==> src/rtl/wb_arbiter_if.sv <==
// Writeback arbiter bus bundle: in-order pipeline writeback, long-latency result
// handshake and the registered register-file write port.
interface wb_arbiter_if #(
   parameter int unsigned XLEN = 32
);
   logic [4:0]      pipe_rd_addr_i;
   logic [XLEN-1:0] pipe_rd_data_i;
   logic            pipe_rd_we_i;
   logic            lu_valid_i;
   logic [4:0]      lu_rd_addr_i;
   logic [XLEN-1:0] lu_rd_data_i;
   logic            lu_ready_o;
   logic            stall_o;
   logic [4:0]      rd_addr_o;
   logic [XLEN-1:0] rd_data_o;
   logic            rd_we_o;

   modport master (
      output pipe_rd_addr_i, pipe_rd_data_i, pipe_rd_we_i,
      output lu_valid_i, lu_rd_addr_i, lu_rd_data_i,
      input  lu_ready_o, stall_o, rd_addr_o, rd_data_o, rd_we_o
   );

   modport slave (
      input  pipe_rd_addr_i, pipe_rd_data_i, pipe_rd_we_i,
      input  lu_valid_i, lu_rd_addr_i, lu_rd_data_i,
      output lu_ready_o, stall_o, rd_addr_o, rd_data_o, rd_we_o
   );
endinterface

==> src/rtl/wb_arbiter.sv <==
// Register-file write port arbiter: in-order pipeline writeback versus a 2-entry
// FIFO of long-latency results, with a starvation limit that forces a pipe stall.
module wb_arbiter #(
   parameter int unsigned STARVE_MAX = 3,
   parameter int unsigned XLEN       = 32
) (
   input  logic        clk_i,
   input  logic        rst_i,
   wb_arbiter_if.slave bus
);

   typedef enum logic [1:0] {
      GNT_IDLE,
      GNT_PIPE,
      GNT_LU
   } grant_e;

   localparam logic [3:0] STARVE_LIM = 4'(STARVE_MAX);

   logic [4:0]      fifo_addr [2];
   logic [XLEN-1:0] fifo_data [2];
   logic            wr_ptr;
   logic            rd_ptr;
   logic [1:0]      count;
   logic [3:0]      starve_cnt;

   grant_e          grant;
   logic            pipe_eff;
   logic            fifo_empty;
   logic            lu_ready;
   logic            push;
   logic            pop;

   always_comb begin
      pipe_eff   = bus.pipe_rd_we_i && (bus.pipe_rd_addr_i != '0);
      fifo_empty = (count == 2'd0);
      lu_ready   = (count < 2'd2);
      push       = bus.lu_valid_i && lu_ready;

      grant = GNT_IDLE;
      if (!fifo_empty && (!pipe_eff || (starve_cnt == STARVE_LIM))) begin
         grant = GNT_LU;
      end else if (pipe_eff) begin
         grant = GNT_PIPE;
      end

      pop            = (grant == GNT_LU);
      bus.lu_ready_o = lu_ready;
      bus.stall_o    = pipe_eff && pop;
   end

   // Payload storage needs no reset; count and pointers alone define validity.
   always_ff @(posedge clk_i) begin
      if (push) begin
         fifo_addr[wr_ptr] <= bus.lu_rd_addr_i;
         fifo_data[wr_ptr] <= bus.lu_rd_data_i;
      end
   end

   always_ff @(posedge clk_i or posedge rst_i) begin
      if (rst_i) begin
         wr_ptr <= 1'b0;
         rd_ptr <= 1'b0;
         count  <= 2'd0;
      end else begin
         if (push) begin
            wr_ptr <= ~wr_ptr;
         end
         if (pop) begin
            rd_ptr <= ~rd_ptr;
         end
         case ({push, pop})
            2'b10:   count <= count + 2'd1;
            2'b01:   count <= count - 2'd1;
            default: count <= count;
         endcase
      end
   end

   always_ff @(posedge clk_i or posedge rst_i) begin
      if (rst_i) begin
         starve_cnt <= '0;
      end else if (pop || fifo_empty) begin
         starve_cnt <= '0;
      end else if ((grant == GNT_PIPE) && (starve_cnt != STARVE_LIM)) begin
         starve_cnt <= starve_cnt + 4'd1;
      end
   end

   always_ff @(posedge clk_i or posedge rst_i) begin
      if (rst_i) begin
         bus.rd_addr_o <= '0;
         bus.rd_data_o <= '0;
         bus.rd_we_o   <= 1'b0;
      end else begin
         case (grant)
            GNT_PIPE: begin
               bus.rd_addr_o <= bus.pipe_rd_addr_i;
               bus.rd_data_o <= bus.pipe_rd_data_i;
               bus.rd_we_o   <= 1'b1;
            end
            GNT_LU: begin
               bus.rd_addr_o <= fifo_addr[rd_ptr];
               bus.rd_data_o <= fifo_data[rd_ptr];
               bus.rd_we_o   <= 1'b1;
            end
            default: begin
               bus.rd_we_o   <= 1'b0;
            end
         endcase
      end
   end

endmodule

==> src/flat_wrapper.sv <==
// flat-port wrapper written by rule: the top's interface ports become plain ports
module wb_arbiter_flat 
#(
   parameter int unsigned STARVE_MAX = 3,
   parameter int unsigned XLEN       = 32
)
  (clk_i, rst_i, bus_pipe_rd_addr_i, bus_pipe_rd_data_i, bus_pipe_rd_we_i, bus_lu_valid_i, bus_lu_rd_addr_i, bus_lu_rd_data_i, bus_lu_ready_o, bus_stall_o, bus_rd_addr_o, bus_rd_data_o, bus_rd_we_o);
  wb_arbiter_if #(.XLEN(XLEN)) bus_i ();
  input  logic clk_i;
  input  logic rst_i;
  input wire logic [$bits(bus_i.pipe_rd_addr_i)-1:0] bus_pipe_rd_addr_i;
  input wire logic [$bits(bus_i.pipe_rd_data_i)-1:0] bus_pipe_rd_data_i;
  input wire logic [$bits(bus_i.pipe_rd_we_i)-1:0] bus_pipe_rd_we_i;
  input wire logic [$bits(bus_i.lu_valid_i)-1:0] bus_lu_valid_i;
  input wire logic [$bits(bus_i.lu_rd_addr_i)-1:0] bus_lu_rd_addr_i;
  input wire logic [$bits(bus_i.lu_rd_data_i)-1:0] bus_lu_rd_data_i;
  output wire logic [$bits(bus_i.lu_ready_o)-1:0] bus_lu_ready_o;
  output wire logic [$bits(bus_i.stall_o)-1:0] bus_stall_o;
  output wire logic [$bits(bus_i.rd_addr_o)-1:0] bus_rd_addr_o;
  output wire logic [$bits(bus_i.rd_data_o)-1:0] bus_rd_data_o;
  output wire logic [$bits(bus_i.rd_we_o)-1:0] bus_rd_we_o;
  assign bus_i.pipe_rd_addr_i = bus_pipe_rd_addr_i;
  assign bus_i.pipe_rd_data_i = bus_pipe_rd_data_i;
  assign bus_i.pipe_rd_we_i = bus_pipe_rd_we_i;
  assign bus_i.lu_valid_i = bus_lu_valid_i;
  assign bus_i.lu_rd_addr_i = bus_lu_rd_addr_i;
  assign bus_i.lu_rd_data_i = bus_lu_rd_data_i;
  assign bus_lu_ready_o = bus_i.lu_ready_o;
  assign bus_stall_o = bus_i.stall_o;
  assign bus_rd_addr_o = bus_i.rd_addr_o;
  assign bus_rd_data_o = bus_i.rd_data_o;
  assign bus_rd_we_o = bus_i.rd_we_o;
  wb_arbiter #(.STARVE_MAX(STARVE_MAX), .XLEN(XLEN)) u_core (.clk_i(clk_i), .rst_i(rst_i), .bus(bus_i));
endmodule
==> config.mk <==
export PLATFORM = ihp-sg13g2
export DESIGN_NAME = wb_arbiter_flat
export DESIGN_NICKNAME = d
export VERILOG_FILES = /design/src/rtl/wb_arbiter_if.sv /design/src/rtl/wb_arbiter.sv /design/src/flat_wrapper.sv
export SDC_FILE = /design/constraint.sdc
export NUM_CORES = 1
export LEC_CHECK = 0
export ABC_CLOCK_PERIOD_IN_PS = 1600
export BUFFER_PORTS_ARGS = -buffer_cell sg13g2_buf_2
export CORE_MARGIN = 22
export CORE_UTILIZATION = 50
export DETAILED_ROUTE_END_ITERATION = 12
export PLACE_DENSITY = 0.9
export SLEW_MARGIN = 20
export SYNTH_ARGS = -nofsm -noshare
export SYNTH_HDL_FRONTEND = slang
export SYNTH_SLANG_ARGS = --single-unit
==> constraint.sdc <==
create_clock -name clk_i -period 1.6 [get_ports clk_i]
set_input_delay 0.48 -clock clk_i [delete_from_list [all_inputs] [get_ports clk_i]]
set_output_delay 0.48 -clock clk_i [all_outputs]
set_load 0.05 [all_outputs]
==> results of run 1 <==
[sequential cells by signal, indices dropped and copies added, names as in the netlist]
name	count
u_core.bus.rd_addr_o	5
u_core.bus.rd_data_o	32
u_core.bus.rd_we_o	1
u_core.count	2
u_core.fifo_addr	10
u_core.fifo_data	64
u_core.rd_ptr	1
u_core.starve_cnt	4
u_core.wr_ptr	1
[area by class of cell]
class	count	area share
Inverter	4	0.00202
Clock inverter	8	0.00323
Clock buffer	49	0.112
Tie cell	74	0.0399
Multi-Input combinational cell	333	0.283
Timing Repair Buffer	182	0.123
Sequential cell	120	0.437
[cells by family (layout without fill, tap and decap cells)]
group                     count (synthesis)  after routing  share of synthesized area
buffers and inverters                    46            243                     0.0625
DFF                                     120            120                      0.569
and+or+nand+nor                         213            213                      0.195
muxes                                    74             74                      0.130
AOI/OAI and AO/OA                        42             42                     0.0377
other                                     1             74                   0.000702
xor gates and xnor gates                  4              4                    0.00562
[final timing paths]
check	start	end	slack, ps
hold reg to reg	u_core.wr_ptr$_DFFE_PP0P_	u_core.wr_ptr$_DFFE_PP0P_	300
setup reg to reg	u_core.starve_cnt[0]$_DFF_PP0_	u_core.bus.rd_data_o[17]$_DFFE_PP0P_	330
hold / removal	u_core.wr_ptr$_DFFE_PP0P_	u_core.wr_ptr$_DFFE_PP0P_	300
min in group asynchronous	rst_i	u_core.bus.rd_data_o[13]$_DFFE_PP0P_	460
max in group asynchronous	rst_i	u_core.bus.rd_data_o[30]$_DFFE_PP0P_	730
setup / recovery	u_core.starve_cnt[0]$_DFF_PP0_	bus_stall_o	60
[where the power goes]
group          switching (uW)  internal [uW]
sequential                545           6070
clock                    1160           2970
combinational            2100           1730
total                    3810          10800
[layer usage]
metal,GRT usage,vias up,part of all wire,routed length [um]
Metal5,0,-,0.00031,7
Metal4,0.00126,5,0.043,960
Metal3,0.119,140,0.39,8680
Metal2,0.237,2031,0.57,12800
Metal1,-,2302,-,-
[placed cells by master, fill, tap and decap left out, types with 3 or more instances in the layout]
cell        n
buf_16     16
buf_1      43
inv_1      11
nor2_1      7
a21oi_1    39
nor3_1     36
buf_2     131
nand2_1    41
nor2b_1    37
nand3b_1   38
buf_8      38
dfrbpq_1  119
tiehi      74
mux2_1     74
buf_4       3
nand3_1    42
[per-stage QoR]
stage               area, sq um  total power, uW  instances  hold WS (ps)
finish                    13500            14600        770           295
detailed placement        11900            10400        713           274
floorplan                 10900             9440        573           253
global placement          11900            10200        713           262
global route              13500            15200        770           284
CTS                       13500            14600        770           295
==> impl_metrics.yaml, run 1 <==
outcome:
  status: "finished, violations left"
  violations: "fanout limit"
final_layout:
  multi_input_area_sq_um: 3810
  final_util: 0.671
  n_fill_cell: 921
  layout-drive-gt1-share: 0.253
  area_delta_synth_final_pct: 30.2
  final_nets: 842
  ff_latch_area_sq_um: 5880
  diodes: 0
place:
  dp_slack_ps: -39.0
  gp_congestion: 0.557
  dp.final_hpwl_um: 16900
  io_buffers: 117
floorplan:
  die_area_sq_um: 35300
  ioPinCount: 118
  rows: 37
  fp.coreArea_sq_um: 20100
  die_width_um: 188
  tapCellCount: 0
  start_util: 0.515
  dieHeight_um: 188
grt:
  grt_overflow_total: 0
  grt_antenna_before_repair: 0
  grtUsageTotal: 0.0858
  grt_max_degree: 17
  grt_pass1_vias: 4616
  grt_pass1_wl_um: 34000
setup_path:
  reg2regPathDepth: 6
  slowest_delay_ps: 210
  cp-start-kind: "register"
  endpoint_kind: "output pin"
  cp_data_required_time_ps: 1120
  path_class: "reg2out"
  critical_path_depth: 3
  cp_slowest_cell: "dfrbpq_1"
  crit_fanout: 6
  worst-path-buf-inv: 1
  cp_top_family: "simple AND/OR/NAND/NOR gates"
  worst_ep_arrival_time_ps: 1060
  crit_chain: "and2_2 > and4_2 > buf_2"
sta:
  fin_setup_tns_ps: 0
  rsz0062_at_grt: "false"
  final.period_utilization: 0.960
  min_period_ps: 1540
  setup_slack_ps: 64.0
  worst_pin_slew_ps: 272
  finalClockSkew_ps: 7.41
  clock.fmax_mhz: 651
  slew_violations: 0
  max-slew-margin-rel: 0.892
  final-hold-violation-count: 0
  setup_viol: 0
  drv_fanout: 1
synthesis:
  synth.most_common_cell: "dfrbpq_1"
  syn_inst: 500
  synth_area_sq_um: 10300
  ys_ff_latch: 120
  synthTopCellsByArea: "dfrbpq_1 57%, mux2_1 13%, nand3b_1 4.7%"
  yosys-top-cells-count: "120 x dfrbpq_1, 74 x mux2_1, 42 x nand3_1"
  yosysWarningCount: 1
  seq_area_frac_synth: 0.569
  synth_flop_cell: "dfrbpq_1"
  synth.distinct_cells: 32
  yosysTopAreaCellShare: 0.569
  yosysTopAreaCell: "dfrbpq_1"
  postSynthAreaPerCell_sq_um: 20.7
routing:
  vias: 4478
  dr.pass1.iters: 4
  viasPerCell: 5.82
  post-route-drc-count: 0
  ant_nets: 0
  avgRoutedWirePerCell_um: 29.1
  drtIter0Drc: 239
  drt_wl_total_um: 22400
worst_hold_path:
  hold_path.class: "reg2reg"
  min_path_cells: 1
clock_network:
  post-cts-setup-buffer-count: 0
  cts-root-buf: "buf_8"
  cts_tree: "built"
  cts_buffer_depth: 3
  ctsResizeCount: 1
  cts_sinks: 120
  clk_pin_slew_ps: 20
  cts_buffers: 49
  clk_latency_ps: 370
  cts-htree-levels: 5
  postCtsHoldBufs: 0
job:
  drv_cap: 0
pwr:
  vdd_drop_max_mv: 8.98
  power_per_cell_area_nw_per_um2: 1080
  p_leak_uw: 0.526
(Power assumes the default switching activity.)
==> run 2: changes to the inputs <==
--- a/config.mk
+++ b/config.mk
@@ -7,6 +7,7 @@
 export LEC_CHECK = 0
 export ABC_CLOCK_PERIOD_IN_PS = 1600
 export BUFFER_PORTS_ARGS = -buffer_cell sg13g2_buf_2
+export CORE_ASPECT_RATIO = 2
 export CORE_MARGIN = 22
 export CORE_UTILIZATION = 50
 export DETAILED_ROUTE_END_ITERATION = 12
==> run 2 against run 1 <==
The flow still finishes with violations (fanout limit). Cell area grew 0.26%. Flip-flop and latch count stayed put. First-iteration DRC count grew 12%.
==> impl_metrics.yaml, run 2 (same netlist as run 1, synthesis figures left out) <==
sta:
  clock.fmax_mhz: 658
  setup_viol: 0
  worst_pin_slew_ps: 295
  rsz0062_at_grt: "false"
  finalClockSkew_ps: 8.75
  fin_setup_tns_ps: 0
  slew_violations: 0
  drv_fanout: 1
  max-slew-margin-rel: 0.882
  final-hold-violation-count: 0
  min_period_ps: 1520
  setup_slack_ps: 80.8
  final.period_utilization: 0.950
place:
  dp.final_hpwl_um: 17500
  gp_congestion: 0.559
  io_buffers: 117
  dp_slack_ps: 34.0
  placed_cells: 713
floorplan:
  ioPinCount: 118
  die_area_sq_um: 36000
  dieHeight_um: 247
  die_width_um: 146
  start_util: 0.510
  fp.coreArea_sq_um: 20300
  tapCellCount: 0
  rows: 53
setup_path:
  worst_ep_arrival_time_ps: 1040
  path_class: "reg2out"
  cp-start-kind: "register"
  cp_data_required_time_ps: 1120
  reg2reg_slack_ps: 340
  endpoint_kind: "output pin"
  crit_fanout: 6
pwr:
  power_per_cell_area_nw_per_um2: 1080
  p_leak_uw: 0.537
  vdd_drop_max_mv: 21.9
grt:
  grt_max_degree: 17
  gr-usage-metal3: 0.119
  grt_overflow_total: 0
  grt_util_metal4: 0.0114
  grtUsageTotal: 0.0902
  grt_pass1_wl_um: 35600
  grt_antenna_before_repair: 0
  grt_pass1_vias: 4791
  grt_use_metal2: 0.248
  grt.busiest_layer: "Metal2"
clock_network:
  cts-htree-levels: 5
  cts_buffers: 49
  postCtsHoldBufs: 0
  cts-root-buf: "buf_8"
  cts_tree: "built"
  cts_sinks: 120
  cts_buffer_depth: 3
  clk_latency_ps: 370
  post-cts-setup-buffer-count: 0
  clk_pin_slew_ps: 20
final_layout:
  layout-drive-gt1-share: 0.251
  largestRegisters: "u_core.fifo_data: 64 flops, u_core.bus.rd_data_o: 32 flops, u_core.fifo_addr: 10 flops"
  final_common_cell: "buf_2"
  final_nets: 842
  diodes: 0
  finalNonFillerCells: 770
  regMostFlops: "u_core.fifo_data"
  area_delta_synth_final_pct: 30.6
  largest_reg_flops: 64
  layout_common_cells: "127 x buf_2, 119 x dfrbpq_1, 74 x mux2_1, 74 x tiehi, 45 x buf_1"
routing:
  ant_nets: 0
  drt_wl_total_um: 23200
  vias: 4663
  avgRoutedWirePerCell_um: 30.1
  drtIter0Drc: 268
  post-route-drc-count: 0
  viasPerCell: 6.06
  dr.pass1.iters: 4
outcome:
  status: "finished, violations left"
  violations: "fanout limit"
job:
  drv_cap: 0
worst_hold_path:
  hold_path.class: "reg2reg"
-- run 2: layer usage --
metal,wire length (um),vias to the layer above,share of wire
Metal1,-,2315,-
Metal2,12700,2144,0.55
Metal3,8800,201,0.38
Metal4,1660,3,0.072
Metal5,12,-,0.00052
-- run 2: path summary, 6_finish.rpt --
check	from	end	depth (start not counted)
setup / recovery	u_core.starve_cnt[0]$_DFF_PP0_	bus_stall_o	3
hold / removal	u_core.starve_cnt[0]$_DFF_PP0_	u_core.starve_cnt[0]$_DFF_PP0_	1
setup reg to reg	u_core.count[0]$_DFFE_PP0P_	u_core.bus.rd_data_o[26]$_DFFE_PP0P_	6
hold reg to reg	u_core.starve_cnt[0]$_DFF_PP0_	u_core.starve_cnt[0]$_DFF_PP0_	1
max in group asynchronous	rst_i	u_core.bus.rd_data_o[21]$_DFFE_PP0P_	4
min in group asynchronous	rst_i	u_core.bus.rd_data_o[2]$_DFFE_PP0P_	2
-- run 2: through the flow --
stage          hold slack [ps]   util  area (sq um)  total power, uW
3_3_place_gp               265  0.588         11900            10200
5_1_grt                    270  0.665         13500            15200
2_1_floorplan              253      -         10900             9440
6_report                   288  0.665         13500            14600
3_5_place_dp               274  0.589         11900            10500
4_1_cts                    281  0.665         13500            14700
-- run 2: area by class of cell --
class | instances | area (sq um)
Fill cell | 950 | 6790
Sequential cell | 120 | 5880
Multi-Input combinational cell | 333 | 3810
Timing Repair Buffer | 182 | 1700
Clock buffer | 49 | 1500
Tie cell | 74 | 537
Clock inverter | 8 | 43.5
Inverter | 4 | 27.2
-- run 2: power breakdown --
part	switching, uW	internal (uW)	total (uW)
registers	557	6070	6630
logic	2160	1730	3880
clock network	1150	2970	4120
total	3860	10800	14600
-- run 2: repair_timing --
| action | CTS | global route |
|---|---|---|
| pin swaps | 0 | 0 |
| resized for setup | 1 | 2 |
| endpoints found under the hold margin | 0 | 0 |
| endpoints found under the setup margin | 1 | 1 |
-- run 2: critical path, cell delays in order, from the launching register on --
cell and delay, ps:
dfrbpq_1 200, and2_2 160, and4_2 190, buf_4 130
==> run 3: changes to the inputs <==
--- a/config.mk
+++ b/config.mk
@@ -5,7 +5,7 @@
 export SDC_FILE = /design/constraint.sdc
 export NUM_CORES = 1
 export LEC_CHECK = 0
-export ABC_CLOCK_PERIOD_IN_PS = 1600
+export ABC_CLOCK_PERIOD_IN_PS = 1230
 export BUFFER_PORTS_ARGS = -buffer_cell sg13g2_buf_2
 export CORE_ASPECT_RATIO = 2
 export CORE_MARGIN = 22
==> constraint.sdc (replaced) <==
create_clock -name clk_i -period 1.23 [get_ports clk_i]
set_input_delay 0.369 -clock clk_i [delete_from_list [all_inputs] [get_ports clk_i]]
set_output_delay 0.369 -clock clk_i [all_outputs]
set_load 0.05 [all_outputs]
==> run 3 against run 2 <==
The flow finishes with violations (fanout limit, setup timing). Largest power group unchanged. Setup slack got worse by 160 ps. Count of clock-buffer cells in the layout is the same. Sequential power is 30% higher. Non-clock buffer count rose by 28. Total power grew 32%. Routed wire length up 0.85%. Final cell count rose by 3.6%. Clock skew is essentially flat. Combinational power up 38%. Register-to-register slack got worse by 320 ps.
==> impl_metrics.yaml, run 3 (same netlist as run 1, synthesis figures left out) <==
place:
  gp_congestion: 0.565
  dpl_cell_area_sq_um: 12200
  dp_slack_ps: -146
  io_buffers: 117
  dp.final_hpwl_um: 17800
final_layout:
  layout-drive-gt1-share: 0.281
  final_nets: 870
  layout_common_cells: "137 x buf_2, 115 x dfrbpq_1, 74 x mux2_1, 74 x tiehi, 49 x buf_1"
  diodes: 0
  design_area_sq_um: 13900
  area_delta_synth_final_pct: 34.2
  n_fill_cell: 891
  regMostFlops: "u_core.fifo_data"
  largest_reg_flops: 64
  largestRegisters: "u_core.fifo_data: 64 flops, u_core.bus.rd_data_o: 32 flops, u_core.fifo_addr: 10 flops"
  final_common_cell: "buf_2"
floorplan:
  die_width_um: 146
  start_util: 0.510
  fp.coreArea_sq_um: 20300
  rows: 53
  ioPinCount: 118
  tapCellCount: 0
  dieHeight_um: 247
  die_area_sq_um: 36000
grt:
  grt_use_metal2: 0.252
  grt.busiest_layer: "Metal2"
  grt_overflow_total: 0
  gr-usage-metal3: 0.123
  grtUsageTotal: 0.0907
  grt_antenna_before_repair: 0
  grt_max_degree: 17
  grt_util_metal4: 0.00410
  grt_pass1_vias: 4879
  grt_pass1_wl_um: 35600
sta:
  clock.fmax_mhz: 764
  max-slew-margin-rel: 0.907
  final-hold-violation-count: 0
  setup_slack_ps: -78.1
  worst_pin_slew_ps: 233
  drv_fanout: 1
  slew_violations: 0
  finalClockSkew_ps: 8.35
  rsz0062_at_grt: "true"
  final.period_utilization: 1.06
  setup_viol: 1
  min_period_ps: 1310
routing:
  post-route-drc-count: 0
  drt_wl_total_um: 23400
  drtIter0Drc: 292
  avgRoutedWirePerCell_um: 29.3
  ant_nets: 0
  dr.pass1.iters: 4
  vias: 4636
  viasPerCell: 5.81
job:
  drv_cap: 0
clock_network:
  clk_latency_ps: 370
  cts-htree-levels: 5
  clk_pin_slew_ps: 20
  cts_tree: "built"
  cts_sinks: 120
  cts_buffer_depth: 3
  cts_buffers: 49
  cts-root-buf: "buf_8"
setup_path:
  slowest_delay_ps: 190
  crit_chain: "and2_2 > and4_2 > buf_8"
  cp_data_required_time_ps: 860
  path_class: "reg2out"
  crit_fanout: 2
  cp-start-kind: "register"
  crit_start: "u_core.starve_cnt[0]$_DFF_PP0_"
  worst-path-buf-inv: 1
  reg2reg_slack_ps: 20
  worst_ep_arrival_time_ps: 940
  endpoint_kind: "output pin"
  cp_slowest_cell: "and4_2"
  rr_endpoint: "u_core.bus.rd_data_o[19]$_DFFE_PP0P_"
  reg2regPathDepth: 8
  r2r-start: "u_core.starve_cnt[0]$_DFF_PP0_"
  cp_top_family: "simple AND/OR/NAND/NOR gates"
pwr:
  vdd_drop_max_mv: 14.4
  p_total_uw: 19300
  p_leak_uw: 0.525
  power_per_cell_area_nw_per_um2: 1390
worst_hold_path:
  worstHoldStart: "bus_lu_rd_data_i[0]"
  hold_path.class: "in2reg"
  min_path_cells: 2
  hold-path-endpoint: "u_core.fifo_data[0][0]$_DFFE_PP_"
outcome:
  violations: "fanout limit, setup timing"
  status: "finished, violations left"
## run 3: cell count changes in the layout (fill, tap and decap cells not counted), moves of 3 or more
cell	change
buf_1	+4
buf_2	+10
buf_4	+11
buf_8	+3
dfrbpq_1	-4
dfrbpq_2	+4
## run 3: metrics by stage
step / hold WS [ps] / TNS, ps / instances / utilization
after global placement: 266 / -1770 / 732 / 0.600
after CTS: 174 / -97.8 / 799 / 0.681
after global routing: 169 / -277 / 798 / 0.684
after detailed placement: 272 / -3470 / 734 / 0.600
final: 204 / -78.1 / 798 / 0.684
after floorplan: 253 / -139 / 573 / -
## run 3: final cells by class
type | instances | area [sq um] | share of cell area
inverters | 4 | 29.0 | 0.00209
multi-input cells | 333 | 3820 | 0.276
repair buffers | 210 | 2050 | 0.148
clock inverters | 8 | 43.5 | 0.00314
flip-flops and latches | 120 | 5890 | 0.425
tie cells | 74 | 537 | 0.0387
clock buffers | 49 | 1500 | 0.108
## run 3: what timing repair did
| action | in CTS | in global routing |
|---|---|---|
| endpoints found under the setup margin | 4 | 29 |
| setup buffers | 8 | 1 |
| pin swaps | 5 | 3 |
| resized for setup | 11 | 10 |
| hold buffers | 0 | 0 |
## run 3: power by group
group          total [uW]  switching, uW  internal, uW
logic                5360           2890          2470
registers            8600            695          7900
clock network        5380           1510          3860
total               19300           5090         14200
## run 3: worst max-delay path by stage
stage | slack [ps] | to | cells after the start
final | -80 | bus_stall_o | 3
after global routing | -130 | bus_stall_o | 3
after CTS | -100 | bus_stall_o | 3
after detailed placement | -150 | u_core.bus.rd_data_o[31]$_DFFE_PP0P_ | 8
after global placement | -70 | bus_stall_o | 5
after floorplan | -140 | bus_stall_o | 6
## run 3: per-layer routing
| metal | vias up | part of all wire | routed length [um] |
|---|---|---|---|
| Metal1 | 2369 | - | - |
| Metal2 | 2109 | 0.56 | 13000 |
| Metal3 | 154 | 0.40 | 9300 |
| Metal4 | 4 | 0.045 | 1050 |
| Metal5 | - | 0.00098 | 23 |
